[src/rtl/alu_decode.sv]
// Pipelined MIPS64 decoder feeding the ALU: one-cycle registered decode with a
// two-entry output/skid pair so EX backpressure never inserts bubbles.
module alu_decode #(
  parameter int WIDTH = 64
) (
  input  logic             p_clk,
  input  logic             p_rst_n,
  input  logic             p_flush,
  input  logic             p_in_valid,
  output logic             p_in_ready,
  input  logic [31:0]      p_instr,
  output logic             p_out_valid,
  input  logic             p_out_ready,
  output logic [3:0]       p_ALUop,
  output logic [4:0]       p_SHAMT,
  output logic             p_a_sel,
  output logic             p_b_sel,
  output logic [WIDTH-1:0] p_imm,
  output logic [4:0]       p_rs,
  output logic [4:0]       p_rt,
  output logic [4:0]       p_rd,
  output logic             p_reg_wr,
  output logic             p_illegal
);

  localparam logic [5:0] OP_RTYPE  = 6'h00;
  localparam logic [5:0] OP_ADDI   = 6'h08;
  localparam logic [5:0] OP_ADDIU  = 6'h09;
  localparam logic [5:0] OP_SLTI   = 6'h0A;
  localparam logic [5:0] OP_SLTIU  = 6'h0B;
  localparam logic [5:0] OP_ANDI   = 6'h0C;
  localparam logic [5:0] OP_ORI    = 6'h0D;
  localparam logic [5:0] OP_XORI   = 6'h0E;
  localparam logic [5:0] OP_DADDI  = 6'h18;
  localparam logic [5:0] OP_DADDIU = 6'h19;

  localparam logic [5:0] F_SLL   = 6'h00;
  localparam logic [5:0] F_SRL   = 6'h02;
  localparam logic [5:0] F_SRA   = 6'h03;
  localparam logic [5:0] F_ADD   = 6'h20;
  localparam logic [5:0] F_ADDU  = 6'h21;
  localparam logic [5:0] F_SUB   = 6'h22;
  localparam logic [5:0] F_SUBU  = 6'h23;
  localparam logic [5:0] F_AND   = 6'h24;
  localparam logic [5:0] F_OR    = 6'h25;
  localparam logic [5:0] F_XOR   = 6'h26;
  localparam logic [5:0] F_NOR   = 6'h27;
  localparam logic [5:0] F_SLT   = 6'h2A;
  localparam logic [5:0] F_SLTU  = 6'h2B;
  localparam logic [5:0] F_DADD  = 6'h2C;
  localparam logic [5:0] F_DADDU = 6'h2D;
  localparam logic [5:0] F_DSUB  = 6'h2E;
  localparam logic [5:0] F_DSUBU = 6'h2F;

  typedef struct packed {
    logic [3:0]       aluop;
    logic [4:0]       shamt;
    logic             a_sel;
    logic             b_sel;
    logic [WIDTH-1:0] imm;
    logic [4:0]       rs;
    logic [4:0]       rt;
    logic [4:0]       rd;
    logic             reg_wr;
    logic             illegal;
  } bundle_t;

  typedef enum logic [1:0] {
    ST_EMPTY = 2'd0,
    ST_ONE   = 2'd1,
    ST_TWO   = 2'd2
  } state_t;

  function automatic bundle_t decode(input logic [31:0] instr);
    bundle_t          b;
    logic             legal;
    logic [5:0]       op;
    logic [5:0]       funct;
    logic [WIDTH-1:0] sext;
    logic [WIDTH-1:0] zext;
    op    = instr[31:26];
    funct = instr[5:0];
    sext  = {{(WIDTH-16){instr[15]}}, instr[15:0]};
    zext  = {{(WIDTH-16){1'b0}}, instr[15:0]};
    b     = '0;
    legal = 1'b1;
    b.rs  = instr[25:21];
    b.rt  = instr[20:16];
    b.rd  = instr[15:11];
    if (op == OP_RTYPE) begin
      case (funct)
        F_ADD, F_DADD:   b.aluop = 4'b0100;
        F_ADDU, F_DADDU: b.aluop = 4'b0101;
        F_SUB, F_DSUB:   b.aluop = 4'b0110;
        F_SUBU, F_DSUBU: b.aluop = 4'b0111;
        F_AND:           b.aluop = 4'b0000;
        F_OR:            b.aluop = 4'b0001;
        F_XOR:           b.aluop = 4'b0010;
        F_NOR:           b.aluop = 4'b0011;
        F_SLT:           b.aluop = 4'b1010;
        F_SLTU:          b.aluop = 4'b1011;
        F_SLL, F_SRL, F_SRA: begin
          b.aluop = (funct == F_SLL) ? 4'b1100 :
                    (funct == F_SRL) ? 4'b1110 : 4'b1111;
          b.a_sel = 1'b1;
          b.shamt = instr[10:6];
        end
        default:         legal = 1'b0;
      endcase
    end else begin
      // I-type writes rt, so the destination index is steered onto rd
      b.b_sel = 1'b1;
      b.rd    = instr[20:16];
      case (op)
        OP_ADDI, OP_DADDI: begin
          b.aluop = 4'b0100;
          b.imm   = sext;
        end
        OP_ADDIU, OP_DADDIU: begin
          b.aluop = 4'b0101;
          b.imm   = sext;
        end
        OP_SLTI: begin
          b.aluop = 4'b1010;
          b.imm   = sext;
        end
        OP_SLTIU: begin
          b.aluop = 4'b1011;
          b.imm   = sext;
        end
        OP_ANDI: begin
          b.aluop = 4'b0000;
          b.imm   = zext;
        end
        OP_ORI: begin
          b.aluop = 4'b0001;
          b.imm   = zext;
        end
        OP_XORI: begin
          b.aluop = 4'b0010;
          b.imm   = zext;
        end
        default: legal = 1'b0;
      endcase
    end
    // Illegal words still travel down the pipe, with raw register fields
    if (!legal) begin
      b.aluop = 4'b0000;
      b.shamt = 5'd0;
      b.a_sel = 1'b0;
      b.b_sel = 1'b0;
      b.imm   = '0;
      b.rd    = instr[15:11];
    end
    b.illegal = ~legal;
    b.reg_wr  = legal && (b.rd != 5'd0);
    return b;
  endfunction

  state_t  state;
  bundle_t out_q;
  bundle_t skid_q;
  bundle_t dec;
  logic    in_ready_q;
  logic    out_valid_q;
  logic    accept;
  logic    drain;

  assign dec    = decode(p_instr);
  assign accept = p_in_valid && in_ready_q;
  assign drain  = out_valid_q && p_out_ready;

  // Occupancy FSM: out_q is the visible head, skid_q catches one extra bundle
  // while EX stalls; ready and valid are registered images of the next state.
  always_ff @(posedge p_clk or negedge p_rst_n) begin
    if (!p_rst_n) begin
      state       <= ST_EMPTY;
      out_q       <= '0;
      skid_q      <= '0;
      in_ready_q  <= 1'b1;
      out_valid_q <= 1'b0;
    end else if (p_flush) begin
      state       <= ST_EMPTY;
      in_ready_q  <= 1'b1;
      out_valid_q <= 1'b0;
    end else begin
      case (state)
        ST_EMPTY: begin
          if (accept) begin
            out_q       <= dec;
            state       <= ST_ONE;
            out_valid_q <= 1'b1;
          end
        end
        ST_ONE: begin
          if (accept && !drain) begin
            skid_q     <= dec;
            state      <= ST_TWO;
            in_ready_q <= 1'b0;
          end else if (drain && !accept) begin
            state       <= ST_EMPTY;
            out_valid_q <= 1'b0;
          end else if (accept && drain) begin
            out_q <= dec;
          end
        end
        ST_TWO: begin
          if (drain) begin
            out_q      <= skid_q;
            state      <= ST_ONE;
            in_ready_q <= 1'b1;
          end
        end
        default: begin
          state       <= ST_EMPTY;
          in_ready_q  <= 1'b1;
          out_valid_q <= 1'b0;
        end
      endcase
    end
  end

  assign p_in_ready  = in_ready_q;
  assign p_out_valid = out_valid_q;
  assign p_ALUop     = out_q.aluop;
  assign p_SHAMT     = out_q.shamt;
  assign p_a_sel     = out_q.a_sel;
  assign p_b_sel     = out_q.b_sel;
  assign p_imm       = out_q.imm;
  assign p_rs        = out_q.rs;
  assign p_rt        = out_q.rt;
  assign p_rd        = out_q.rd;
  assign p_reg_wr    = out_q.reg_wr;
  assign p_illegal   = out_q.illegal;

endmodule
[config.mk]
export PLATFORM = ihp-sg13g2
export DESIGN_NAME = alu_decode
export DESIGN_NICKNAME = d
export VERILOG_FILES = /design/src/rtl/alu_decode.sv
export SDC_FILE = /design/constraint.sdc
export NUM_CORES = 1
export LEC_CHECK = 0
export ABC_AREA = 0
export BUFFER_PORTS_ARGS = -buffer_cell sg13g2_buf_2
export CAP_MARGIN = 15
export CORE_ASPECT_RATIO = 1.5
export CORE_MARGIN = 30
export CORE_UTILIZATION = 28
export CTS_BUF_LIST = sg13g2_buf_4
export DETAILED_ROUTE_END_ITERATION = 16
export MAX_ROUTING_LAYER = Metal4
export PLACE_DENSITY_LB_ADDON = 0.05
export SETUP_SLACK_MARGIN = 0.3
export SLEW_MARGIN = 20
export SYNTH_ARGS = -nofsm -noshare
export SYNTH_HDL_FRONTEND = slang
export SYNTH_SLANG_ARGS = --single-unit
[constraint.sdc]
create_clock -name p_clk -period 2.38 [get_ports p_clk]
set_input_delay 0.238 -clock p_clk [delete_from_list [all_inputs] [get_ports p_clk]]
set_output_delay 0.238 -clock p_clk [all_outputs]
set_load 0.02 [all_outputs]
# Word-level counts from Yosys, hierarchy flattened
# Index checks and enable logic that the tools add are counted.
classes:
  eq_ne: 40
  muxes: 36
  n_bitwise: 2
  n_reduce_logical: 29
ops:
  columns: ["cell", "n"]
  rows:
  - ["92-bit two-way mux", 5]
  - ["92-bit one-hot mux with 3 select lines", 1]
  - ["64-bit one-hot mux with 2 select lines", 1]
  - ["6-bit == test, second input constant", 14]
  - ["75-bit two-way mux", 1]
  - ["65-bit two-way mux", 1]
  - ["6-bit by 4-bit == test with 1-bit output, second input constant", 7]
  - ["4-bit one-hot mux with 10 select lines", 1]
  - ["4-bit one-hot mux with 6 select lines", 1]
  - ["17-bit OR reduction", 1]
  - ["3-bit inequality test, second input constant", 5]
  - ["2-bit inequality test, second input constant", 7]
  - ["6-bit by 2-bit == test with 1-bit output, second input constant", 2]
  - ["6-bit by 5-bit == test with 1-bit output, second input constant", 2]
  - ["6-bit zero test", 2]
  - ["2-bit two-way mux", 6]
  - ["6-bit two-way mux", 2]
  - ["2-bit OR reduction", 6]
  - ["1-bit two-way mux", 11]
  - ["5-bit two-way mux", 2]
  - ["3-bit AND reduction", 3]
  - ["9-bit OR reduction", 1]
  - ["7-bit AND reduction", 1]
  - ["1-bit logical AND", 6]
  - ["14 further kinds", 18]
word_totals:
  ff_bits: 188

# Longest topological paths before layout
# Gate-level depths: netlist (run 1).
depth:
  ltp_word: 11
  mapped_depth: 8
  mapped_depth_nobuf: 5

# Least setup slack after synthesis (run 1)
# OpenSTA, ideal clock, no wires.
synth_path:
  kind: "input to register"
  startpoint: "in p_instr[27]"
  endpoint: "reg out_q (netlist bit p_rd[1])"
  setup_time_ps: 122
  arrival_time_ps: 1076
  path_slack_ps: 1182
  cell_stages: 7
  path_cell_list: "buf_2 > o21ai_1 > and3_1 > buf_4 > mux2_2 > mux2_2 > mux2_1"
synth_between:
  elab_chain_cells: 9
  elab_cells_between_ends: 20
synth_lines:
  columns: ["element", "line_no", "source"]
  rows:
  - ["from (decl)", "11", "input logic [31:0] p_instr,"]
  - ["6-bit by 4-bit == test with 1-bit output or 6-bit by 5-bit == test with 1-bit output (tied branches)", "114", "case (op)"]
  - ["9-bit OR reduction (no line)", null, null]
  - ["1-bit two-way mux", "114", null]
  - ["1-bit two-way mux", "90", "if (op == OP_RTYPE) begin"]
  - ["5-bit two-way mux *", "147", "if (!legal) begin"]
  - ["92-bit two-way mux", "203", "end else if (accept && drain) begin"]
  - ["92-bit two-way mux", "200", "end else if (drain && !accept) begin"]
  - ["92-bit two-way mux", "196", "if (accept && !drain) begin"]
  - ["92-bit one-hot mux with 3 select lines *", "187", "case (state)"]
  - ["to (signal assigned)", "209", "out_q <= skid_q;"]
  - ["to (decl)", "161", "bundle_t out_q;"]
# Every way passes the cells marked *; elsewhere a longest branch is shown, timed or not. The select of a mux whose other input is x is not followed.
# A chain may end at the register's enable or synchronous reset.

==> results of run 1 <==
-- worst reg2reg max path: stages, from the launching register on --
cell	delay, ps
dfrbpq_1	250
nand2b_2	230
nor2_2	130
a21oi_2	80
nor2_2	250
buf_1	300
mux2_1	220
-- timing repair --
action	4_1_cts	5_1_grt
resized for setup	0	1
endpoints found under the setup margin	0	8
endpoints found under the hold margin	0	0
-- final cells by class --
type | count | area [um2]
fill | 2077 | 21300
sequential | 94 | 4600
multi-input combinational | 301 | 3450
timing repair buffer | 184 | 1580
clock buffer | 17 | 247
inverter | 13 | 70.8
clock inverter | 2 | 10.9
-- cell families after synthesis --
family,share of synthesized area (%)
flip-flops,51.7
AND/OR/NAND/NOR,13.1
XOR/XNOR,0.489
multiplexers,16.8
buffers and inverters,9.58
AO/OA/AOI/OAI,8.35
-- placed cells by master (no fill, tap or decap) --
cell,netlist,layout
nand2b_2,1,1
buf_1,58,51
and2_1,7,7
mux2_2,15,15
nor2b_1,2,2
nor4_1,3,3
inv_1,13,15
a21oi_1,13,13
mux2_1,66,66
xnor2_1,3,3
nand3_1,8,8
buf_2,7,133
buf_4,6,17
o21ai_1,58,58
nor2_2,4,4
nand2b_1,6,6
a221oi_1,1,1
or3_1,1,1
nor3_2,2,2
nor2_1,8,8
dfrbpq_1,94,94
nor3_1,7,7
nand4_1,6,6
or2_1,2,2
and3_1,4,4
a21o_1,3,3
and2_2,1,1
a21oi_2,1,1
a22oi_1,3,3
nand2_1,76,76
-- state kept, by name, indices dropped and copies added (netlist names) --
signal       count
p_a_sel          1
p_rs             5
skid_q          45
p_reg_wr         1
p_rd             5
p_in_ready       1
p_b_sel          1
p_ALUop          4
p_illegal        1
p_rt             5
p_SHAMT          5
p_out_valid      1
state            2
p_imm           17
-- per-layer routing --
metal / track usage [%] / routed length (um)
Metal5: - / 0
Metal4: 0 / 44
Metal2: 11.5 / 10500
Metal3: 9.16 / 11200
-- how the worst max path moves through the flow --
stage / start / to / slack (ps) / cells past startpoint
after global placement: p_in_valid / p_rt[3]$_DFFE_PN0P_ / 750 / 7
after CTS: p_imm[62]$_DFFE_PN0P_ / p_imm[32] / 460 / 7
final: p_imm[62]$_DFFE_PN0P_ / p_imm[36] / 530 / 7
after floorplan: p_instr[27] / p_rd[1]$_DFFE_PN0P_ / 1180 / 7
after detailed placement: p_in_valid / p_rt[3]$_DFFE_PN0P_ / 690 / 7
after global routing: p_imm[62]$_DFFE_PN0P_ / p_imm[32] / 320 / 7
-- power breakdown --
part | internal [mW] | total [mW] | switching (mW)
logic | 0.363 | 0.759 | 0.396
clock network | 0.264 | 0.633 | 0.368
registers | 2.60 | 2.72 | 0.116
==> results.sh, run 1 <==
export IMPL_die_h_um=278
export IMPL_critPathLaunchType="flop"
export IMPL_synth_most_common_cell="dfrbpq_1"
export IMPL_peakVddDrop_mv=4.27
export IMPL_antenna_cells=0
export IMPL_clock_sinks=94
export IMPL_violations="max-fanout violations"
export IMPL_clock_skew_final_ps=4.61
export IMPL_dpl_cell_area_um2=9700
export IMPL_synthCells=487
export IMPL_core_area_um2=31200
export IMPL_crit_path_cell_trace="buf_1 > buf_1 > buf_1 > buf_1 > buf_1 > buf_2 > buf_2"
export IMPL_post_synth_top_area_cell="dfrbpq_1"
export IMPL_worstHoldStart="p_instr[6]"
export IMPL_yosysTopAreaCellShare_pct=51.7
export IMPL_cp_end_kind="primary output"
export IMPL_synth_ff_type="dfrbpq_1"
export IMPL_setup_viol=0
export IMPL_p_total_mw=4.11
export IMPL_tritoncts="done"
export IMPL_crit_top_cell="buf_1"
export IMPL_grt_max_degree=17
export IMPL_num_vias=3677
export IMPL_r2r_slack_ps=800
export IMPL_grt_pass1_wl_um=31100
export IMPL_worst_slew_pin_slew_ps=449
export IMPL_r2r_start="state[0]$_DFFE_PN0P_"
export IMPL_wl_per_cell_um=35.6
export IMPL_critPathMaxStageDelay_ps=250
export IMPL_timing_slew_headroom_pct=82.1
export IMPL_postLayoutCoreUtil_pct=31.9
export IMPL_setup_tns_ps=0
export IMPL_drt_total_wl_um=21800
export IMPL_hold_class="input port to flop"
export IMPL_place_inst=592
export IMPL_holdPathStages=3
export IMPL_hpwl_um=17600
export IMPL_syn_nets=524
export IMPL_cp_required_ps=2140
export IMPL_cts_setup_buffers=0
export IMPL_clock_fmax_ghz=0.542
export IMPL_slowest_stage="dfrbpq_1"
export IMPL_drt_iter0_drc=112
export IMPL_timing_final_hold_violations=0
export IMPL_path_delay_family="buffers and inverters"
export IMPL_cts_buffers=17
export IMPL_r2r_end="p_rt[4]$_DFFE_PN0P_"
export IMPL_nNetsFinal=648
export IMPL_max_cap_violations=0
export IMPL_antenna_left=0
export IMPL_cts_max_path_buffers=2
export IMPL_drv_slew=0
export IMPL_syn_area_per_cell_um2=18.3
export IMPL_h_tree_depth=4
export IMPL_rows=57
export IMPL_leakagePower_nw=1370
export IMPL_power_density_nw_per_um2=413
export IMPL_critPathMaxFanout=8
export IMPL_clock_latency_ps=310
export IMPL_cp_num_buf_inv=7
export IMPL_cts_root_buffer_cell="buf_4"
export IMPL_area_growth_synth_to_final_pct=11.8
export IMPL_reg2reg_depth=6
export IMPL_pre_cts_slack_ps=690
export IMPL_ios=131
export IMPL_grtUsageTotal_pct=7.08
export IMPL_period_share_pct=77.6
export IMPL_critPathArrivalTime_ps=1610
export IMPL_drcViolationCount=0
export IMPL_cts_hold_buf=0
export IMPL_grt_pass1_vias=3993
export IMPL_initial_core_util_pct=28.5
export IMPL_setup_ws_ps=534
export IMPL_synth_seq_cells=94
export IMPL_worstSetupPathType="flop to primary output"
export IMPL_drive_above_1_share_pct=28.5
export IMPL_netlist_top_cells_count="dfrbpq_1, nand2_1, mux2_1, buf_1, o21ai_1"
export IMPL_stdcell_area_um2=9960
export IMPL_ys_top_cells_by_area="dfrbpq_1, mux2_1, nand2_1, o21ai_1, buf_1"
export IMPL_taps=0
export IMPL_grt_ovfl_total=0
export IMPL_antenna_found_initial=0
export IMPL_final_cells=611
export IMPL_ys_types=32
export IMPL_via_per_inst=6.02
export IMPL_die_w_um=206
export IMPL_holdWs_ps=123
export IMPL_portBuffers=130
export IMPL_gp_congestion=0.757
export IMPL_dr_pass1_iters=4
export IMPL_fanout_violations=1
export IMPL_min_to="skid_q[83]$_DFFE_PN0P_"
export IMPL_die_area_um2=57200
export IMPL_status="finished, violations left"
export IMPL_min_period_ps=1850
export IMPL_ys_seq_area_share_pct=51.7
export IMPL_rsz0062_at_grt="no"
export IMPL_ys_warnings_count=1
export IMPL_syn_area_um2=8910
export IMPL_clkSlewWorstSetupHoldPaths_ps=50
Note: power is estimated with default switching activity, not from simulation.
==> inputs of run 2 (changes only) <==
==> constraint.sdc (replaced) <==
create_clock -name p_clk -period 1.65 [get_ports p_clk]
set_input_delay 0.165 -clock p_clk [delete_from_list [all_inputs] [get_ports p_clk]]
set_output_delay 0.165 -clock p_clk [all_outputs]
set_load 0.02 [all_outputs]
==> run 2 against run 1 <==
Effect of this change: the run still ends with max-fanout violations unresolved; hold slack lost 75 ps; non-clock buffer count grew 11; largest power group unchanged; critical path type unchanged; total power grew 45%; combinational power grew 50%; worst setup slack lost 140 ps.
==> results.sh, run 2 (synthesis gave the netlist of run 1 again) <==
export IMPL_cp_end_kind="primary output"
export IMPL_reg2reg_depth=7
export IMPL_place_inst=600
export IMPL_initial_core_util_pct=28.5
export IMPL_critPathMaxStageDelay_ps=210
export IMPL_grt_ovfl_total=0
export IMPL_grt_pass1_wl_um=31200
export IMPL_period_share_pct=76.0
export IMPL_area_growth_synth_to_final_pct=15.0
export IMPL_gp_congestion=0.764
export IMPL_setup_ws_ps=396
export IMPL_num_vias=3713
export IMPL_rsz0062_at_grt="no"
export IMPL_largest_reg_flops=45
export IMPL_clock_latency_ps=300
export IMPL_slowest_stage="dfrbpq_2"
export IMPL_h_tree_depth=4
export IMPL_p_total_mw=5.97
export IMPL_crit_top_cell="buf_8"
export IMPL_worstHoldStart="p_instr[8]"
export IMPL_worst_slew_pin_slew_ps=274
export IMPL_critPathMaxFanout=8
export IMPL_core_area_um2=31200
export IMPL_swShare_pct=21.3
export IMPL_portBuffers=130
export IMPL_clock_sinks=94
export IMPL_power_frac_seq_pct=65.7
export IMPL_comb_power_share_pct=19.1
export IMPL_cts_max_path_buffers=2
export IMPL_drcViolationCount=0
export IMPL_max_cap_violations=0
export IMPL_pre_cts_slack_ps=172
export IMPL_r2r_end="p_rs[4]$_DFFE_PN0P_"
export IMPL_hold_class="input port to flop"
export IMPL_crit_path_start="p_imm[62]$_DFFE_PN0P_"
export IMPL_p_switching_mw=1.27
export IMPL_r2r_start="state[0]$_DFFE_PN0P_"
export IMPL_die_w_um=206
export IMPL_postLayoutCoreUtil_pct=32.8
export IMPL_setup_viol=0
export IMPL_peakVddDrop_mv=3.28
export IMPL_p_int_mw=4.70
export IMPL_cp_required_ps=1480
export IMPL_dr_pass1_iters=4
export IMPL_critPathLaunchType="flop"
export IMPL_nNetsFinal=659
export IMPL_hpwl_um=17500
export IMPL_dpl_cell_area_um2=9890
export IMPL_status="finished, violations left"
export IMPL_ios=131
export IMPL_crit_cells=7
export IMPL_use_metal4_pct=0
export IMPL_timing_slew_headroom_pct=89.1
export IMPL_grtUsageTotal_pct=7.01
export IMPL_stdcell_area_um2=10200
export IMPL_tritoncts="done"
export IMPL_antenna_cells=0
export IMPL_r2r_slack_ps=430
export IMPL_cts_hold_buf=0
export IMPL_antenna_left=0
export IMPL_p_clk_share_pct=15.2
export IMPL_drive_above_1_share_pct=32.3
export IMPL_power_density_nw_per_um2=583
export IMPL_top_register="skid_q"
export IMPL_crit_path_cell_trace="buf_8 > buf_8 > buf_8 > buf_8 > buf_4 > buf_8 > buf_2"
export IMPL_cts_root_buffer_cell="buf_4"
export IMPL_cp_num_buf_inv=7
export IMPL_mostFrequentLayoutCells="buf_2, dfrbpq_1, nand2_1, mux2_1, o21ai_1"
export IMPL_drv_slew=0
export IMPL_antenna_found_initial=0
export IMPL_cts_buffers=17
export IMPL_drt_total_wl_um=21600
export IMPL_wl_per_cell_um=34.8
export IMPL_fillers=2080
export IMPL_grt_use_metal3_pct=9.12
export IMPL_grt_pass1_vias=3996
export IMPL_via_per_inst=5.97
export IMPL_timing_final_hold_violations=0
export IMPL_clock_fmax_ghz=0.797
export IMPL_critPathArrivalTime_ps=1090
export IMPL_taps=0
export IMPL_grt_busiest_layer="Metal2"
export IMPL_grt_max_degree=17
export IMPL_die_h_um=278
export IMPL_clkSlewWorstSetupHoldPaths_ps=50
export IMPL_final_common_cell="buf_2"
export IMPL_die_area_um2=57200
export IMPL_violations="max-fanout violations"
export IMPL_clock_skew_final_ps=8.53
export IMPL_rows=57
export IMPL_crit_end="p_imm[32]"
export IMPL_final_cells=622
export IMPL_path_delay_family="buffers and inverters"
export IMPL_drt_iter0_drc=127
export IMPL_worstSetupPathType="flop to primary output"
export IMPL_setup_tns_ps=0
export IMPL_holdWs_ps=48.9
export IMPL_leakagePower_nw=1360
export IMPL_fanout_violations=1
export IMPL_grtUsagemetal2_pct=11.3
export IMPL_min_period_ps=1250
## run 2: layer usage
layer / wire [um] / vias up
Metal5: 0 / -
Metal1: - / 1954
Metal2: 10300 / 1739
Metal4: 94 / 0
Metal3: 11200 / 20
## run 2: worst min path at each step
stage	end	slack, ps	depth (start not counted)
detailed placement	skid_q[30]$_DFFE_PN0P_	280	2
floorplan	p_ALUop[0]$_DFFE_PN0P_	260	0
global placement	skid_q[19]$_DFFE_PN0P_	270	2
CTS	skid_q[85]$_DFFE_PN0P_	30	3
finish	skid_q[85]$_DFFE_PN0P_	50	3
global route	skid_q[85]$_DFFE_PN0P_	20	3
## run 2: layout make-up
type | instances | area, um2 | share of cell area [%]
multi-input combinational | 301 | 3460 | 33.8
clock buffer | 17 | 247 | 2.41
sequential | 94 | 4610 | 45.0
inverter | 13 | 72.6 | 0.709
clock inverter | 2 | 10.9 | 0.106
timing repair buffer | 195 | 1840 | 18.0
## run 2: worst register-to-register path, delay by kind of cell (launching register included)
kind	cells	stage delay [ps]
AND/OR/NAND/NOR	3	380
buffers and inverters	2	240
flip-flops	1	230
multiplexers	1	170
AO/OA/AOI/OAI	1	80
## run 2: power groups by stage
| stage | Clock, mW | Sequential (mW) | Combinational [mW] |
|---|---|---|---|
| after floorplan | 0 | 4.06 | 0.617 |
| after global placement | 0 | 3.97 | 1.15 |
| after detailed placement | 0 | 3.97 | 1.16 |
| after CTS | 0.952 | 3.93 | 1.17 |
| after global routing | 1.04 | 3.96 | 1.26 |
| final | 0.906 | 3.92 | 1.14 |
## run 2: what timing repair did
item                                    in CTS  in global routing
endpoints found under the setup margin      53                 65
setup buffers                                1                  2
endpoints found under the hold margin        0                  0
gates resized for setup                      5                 15
==> inputs of run 3 (changes only) <==
--- a/config.mk
+++ b/config.mk
@@ -5,7 +5,7 @@
 export SDC_FILE = /design/constraint.sdc
 export NUM_CORES = 1
 export LEC_CHECK = 0
-export ABC_AREA = 0
+export ABC_AREA = 1
 export BUFFER_PORTS_ARGS = -buffer_cell sg13g2_buf_2
 export CAP_MARGIN = 15
 export CORE_ASPECT_RATIO = 1.5
==> constraint.sdc (replaced) <==
create_clock -name p_clk -period 1.2 [get_ports p_clk]
set_input_delay 0.12 -clock p_clk [delete_from_list [all_inputs] [get_ports p_clk]]
set_output_delay 0.12 -clock p_clk [all_outputs]
set_load 0.02 [all_outputs]
==> run 3 against run 2 <==
Effect of this change: the flow finishes with violations (max-fanout violations, negative setup slack); highest routed layer unchanged; total power rose to 3.0 times the previous value; critical path depth rose by 3; flip-flop and latch count did not move; non-clock buffer count rose by 138; count of clock-buffer cells in the layout did not move; synthesized cell count rose by 17%; core utilization rose by 20 points.
==> results.sh, run 3 <==
export IMPL_grtUsageTotal_pct=8.32
export IMPL_final_cells=844
export IMPL_num_vias=4798
export IMPL_worstSetupPathType="flop to flop"
export IMPL_clkSlewWorstSetupHoldPaths_ps=50
export IMPL_ys_types=24
export IMPL_status="finished, violations left"
export IMPL_via_per_inst=5.68
export IMPL_period_share_pct=101
export IMPL_syn_nets=609
export IMPL_antenna_left=0
export IMPL_synth_ff_type="dfrbpq_1"
export IMPL_synthCells=572
export IMPL_drt_iter0_drc=269
export IMPL_die_w_um=203
export IMPL_h_tree_depth=4
export IMPL_place_inst=731
export IMPL_ys_warnings_count=1
export IMPL_clock_sinks=94
export IMPL_final_common_cell="buf_16"
export IMPL_ios=131
export IMPL_netlist_top_cells_count="dfrbpq_1, inv_1, a21oi_1, buf_1, nor2_1"
export IMPL_stdcell_area_um2=16000
export IMPL_drt_total_wl_um=28600
export IMPL_post_synth_top_area_cell="dfrbpq_1"
export IMPL_cts_max_path_buffers=2
export IMPL_grt_busiest_layer="Metal2"
export IMPL_mostFrequentLayoutCells="buf_16, buf_2, dfrbpq_1, buf_1, inv_1"
export IMPL_ys_top_cells_by_area="dfrbpq_1, a21oi_1, buf_1, inv_1, nor2_1"
export IMPL_synth_seq_cells=94
export IMPL_clock_fmax_ghz=0.823
export IMPL_crit_path_start="state[1]$_DFFE_PN0P_"
export IMPL_grt_pass1_wl_um=37500
export IMPL_nNetsFinal=881
export IMPL_taps=0
export IMPL_violations="max-fanout violations, negative setup slack"
export IMPL_clock_skew_final_ps=7.67
export IMPL_yosysTopAreaCellShare_pct=53.6
export IMPL_crit_top_cell="buf_16"
export IMPL_antenna_cells=0
export IMPL_setup_viol=2
export IMPL_min_period_ps=1210
export IMPL_p_total_mw=17.8
export IMPL_tritoncts="done"
export IMPL_largest_reg_flops=45
export IMPL_grtUsagemetal2_pct=14.8
export IMPL_path_delay_family="buffers and inverters"
export IMPL_die_h_um=275
export IMPL_timing_final_hold_violations=0
export IMPL_hold_class="input port to flop"
export IMPL_cp_required_ps=1360
export IMPL_leakagePower_nw=1090
export IMPL_cp_num_buf_inv=7
export IMPL_crit_path_cell_trace="buf_8 > buf_8 > nor3_2 > buf_1 > nand2_2 > buf_4 > buf_16 > buf_16 > buf_16 > o21ai_1"
export IMPL_fanout_violations=1
export IMPL_die_area_um2=55700
export IMPL_initial_core_util_pct=28.5
export IMPL_power_density_nw_per_um2=1120
export IMPL_cp_end_kind="flop"
export IMPL_critPathMaxFanout=8
export IMPL_area_growth_synth_to_final_pct=85.8
export IMPL_core_area_um2=30200
export IMPL_wl_per_cell_um=33.9
export IMPL_setup_tns_ps=-28.6
export IMPL_rows=56
export IMPL_grt_max_degree=17
export IMPL_postLayoutCoreUtil_pct=52.9
export IMPL_critPathArrivalTime_ps=1380
export IMPL_critPathLaunchType="flop"
export IMPL_clock_latency_ps=300
export IMPL_rsz0062_at_grt="yes"
export IMPL_grt_use_metal3_pct=9.74
export IMPL_top_register="skid_q"
export IMPL_syn_area_per_cell_um2=15.0
export IMPL_setup_ws_ps=-14.4
export IMPL_worstHoldStart="p_instr[0]"
export IMPL_dr_pass1_iters=4
export IMPL_drv_slew=0
export IMPL_antenna_found_initial=0
export IMPL_max_cap_violations=0
export IMPL_peakVddDrop_mv=11.6
export IMPL_use_metal4_pct=0.0312
export IMPL_dpl_cell_area_um2=10300
export IMPL_portBuffers=130
export IMPL_gp_congestion=0.696
export IMPL_r2r_start="state[1]$_DFFE_PN0P_"
export IMPL_cts_buffers=17
export IMPL_slowest_stage="dfrbpq_2"
export IMPL_synth_most_common_cell="dfrbpq_1"
export IMPL_cts_root_buffer_cell="buf_4"
export IMPL_hpwl_um=18300
export IMPL_ys_seq_area_share_pct=53.6
export IMPL_drive_above_1_share_pct=44.0
export IMPL_drcViolationCount=0
export IMPL_timing_slew_headroom_pct=88.6
export IMPL_grt_ovfl_total=0
export IMPL_syn_area_um2=8590
export IMPL_worst_slew_pin_slew_ps=287
export IMPL_grt_pass1_vias=5025
export IMPL_critPathMaxStageDelay_ps=210
==> run 3: changes by cell type after synthesis, moves of 15 or more <==
cell     before  now
mux2_1       66    6
nand3_1       8   38
inv_1        13   76
mux2_2       15    0
a21oi_1      13   70
a22oi_1       3   26
o21ai_1      58   38
nor2_1        8   48
nand2_1      76   45
==> run 3: cell type report <==
class                           instances  area, um2
Multi-Input combinational cell        318       3350
Timing Repair Buffer                  333       7260
Clock inverter                          2       10.9
Sequential cell                        94       4610
Inverter                               80        483
Clock buffer                           17        247
Fill cell                            1618      14200
==> run 3: path summary, 6_finish.rpt <==
path / endpoint / depth (start not counted) / slack (ps)
worst max-delay path: skid_q[8]$_DFFE_PN0P_ / 10 / -10
worst min-delay path: skid_q[17]$_DFFE_PN0P_ / 3 / 30
worst max register to register: skid_q[8]$_DFFE_PN0P_ / 10 / -10
worst min register to register: skid_q[11]$_DFFE_PN0P_ / 2 / 300
max in group asynchronous: p_rt[0]$_DFFE_PN0P_ / 3 / 680
min in group asynchronous: skid_q[26]$_DFFE_PN0P_ / 1 / 70
==> run 3: power by group <==
group / total [mW] / internal (mW) / switching, mW
sequential: 6.51 / 6.01 / 0.504
combinational: 10.0 / 6.34 / 3.69
clock: 1.28 / 0.524 / 0.759
==> run 3: tightest hold or removal path, cell delays in order <==
cell,delay [ps]
buf_2,80
nand3_1,50
o21ai_1,40
==> run 3: metal layers <==
metal | routed length, um | part of all wire [%] | vias up
Metal1 | - | - | 2460
Metal2 | 15900 | 56 | 2283
Metal3 | 12300 | 43 | 55
Metal4 | 349 | 1.2 | 0
Metal5 | 0 | 0 | -
==> run 3: metrics by stage <==
step / hold slack, ps / setup WS (ps)
finish: 28.4 / -14.4
global route: 2.97 / -105
CTS: 0.566 / 74.4
detailed placement: 284 / -134
global placement: 279 / -96.5
floorplan: 217 / 129
==> run 3: repair_timing <==
action / CTS / global route
hold buffers: 16 / 4
setup buffers: 58 / 16
resized for setup: 245 / 164
setup endpoints to repair: 135 / 142
hold endpoints to repair: 18 / 4
pin swaps: 39 / 22
==> run 3: kinds of logic after synthesis <==
logic type	synth area share, %
and+or+nand+nor	15.6
buffers and inverters	12.5
muxes	1.27
AOI/OAI and AO/OA	17.1
DFF	53.6
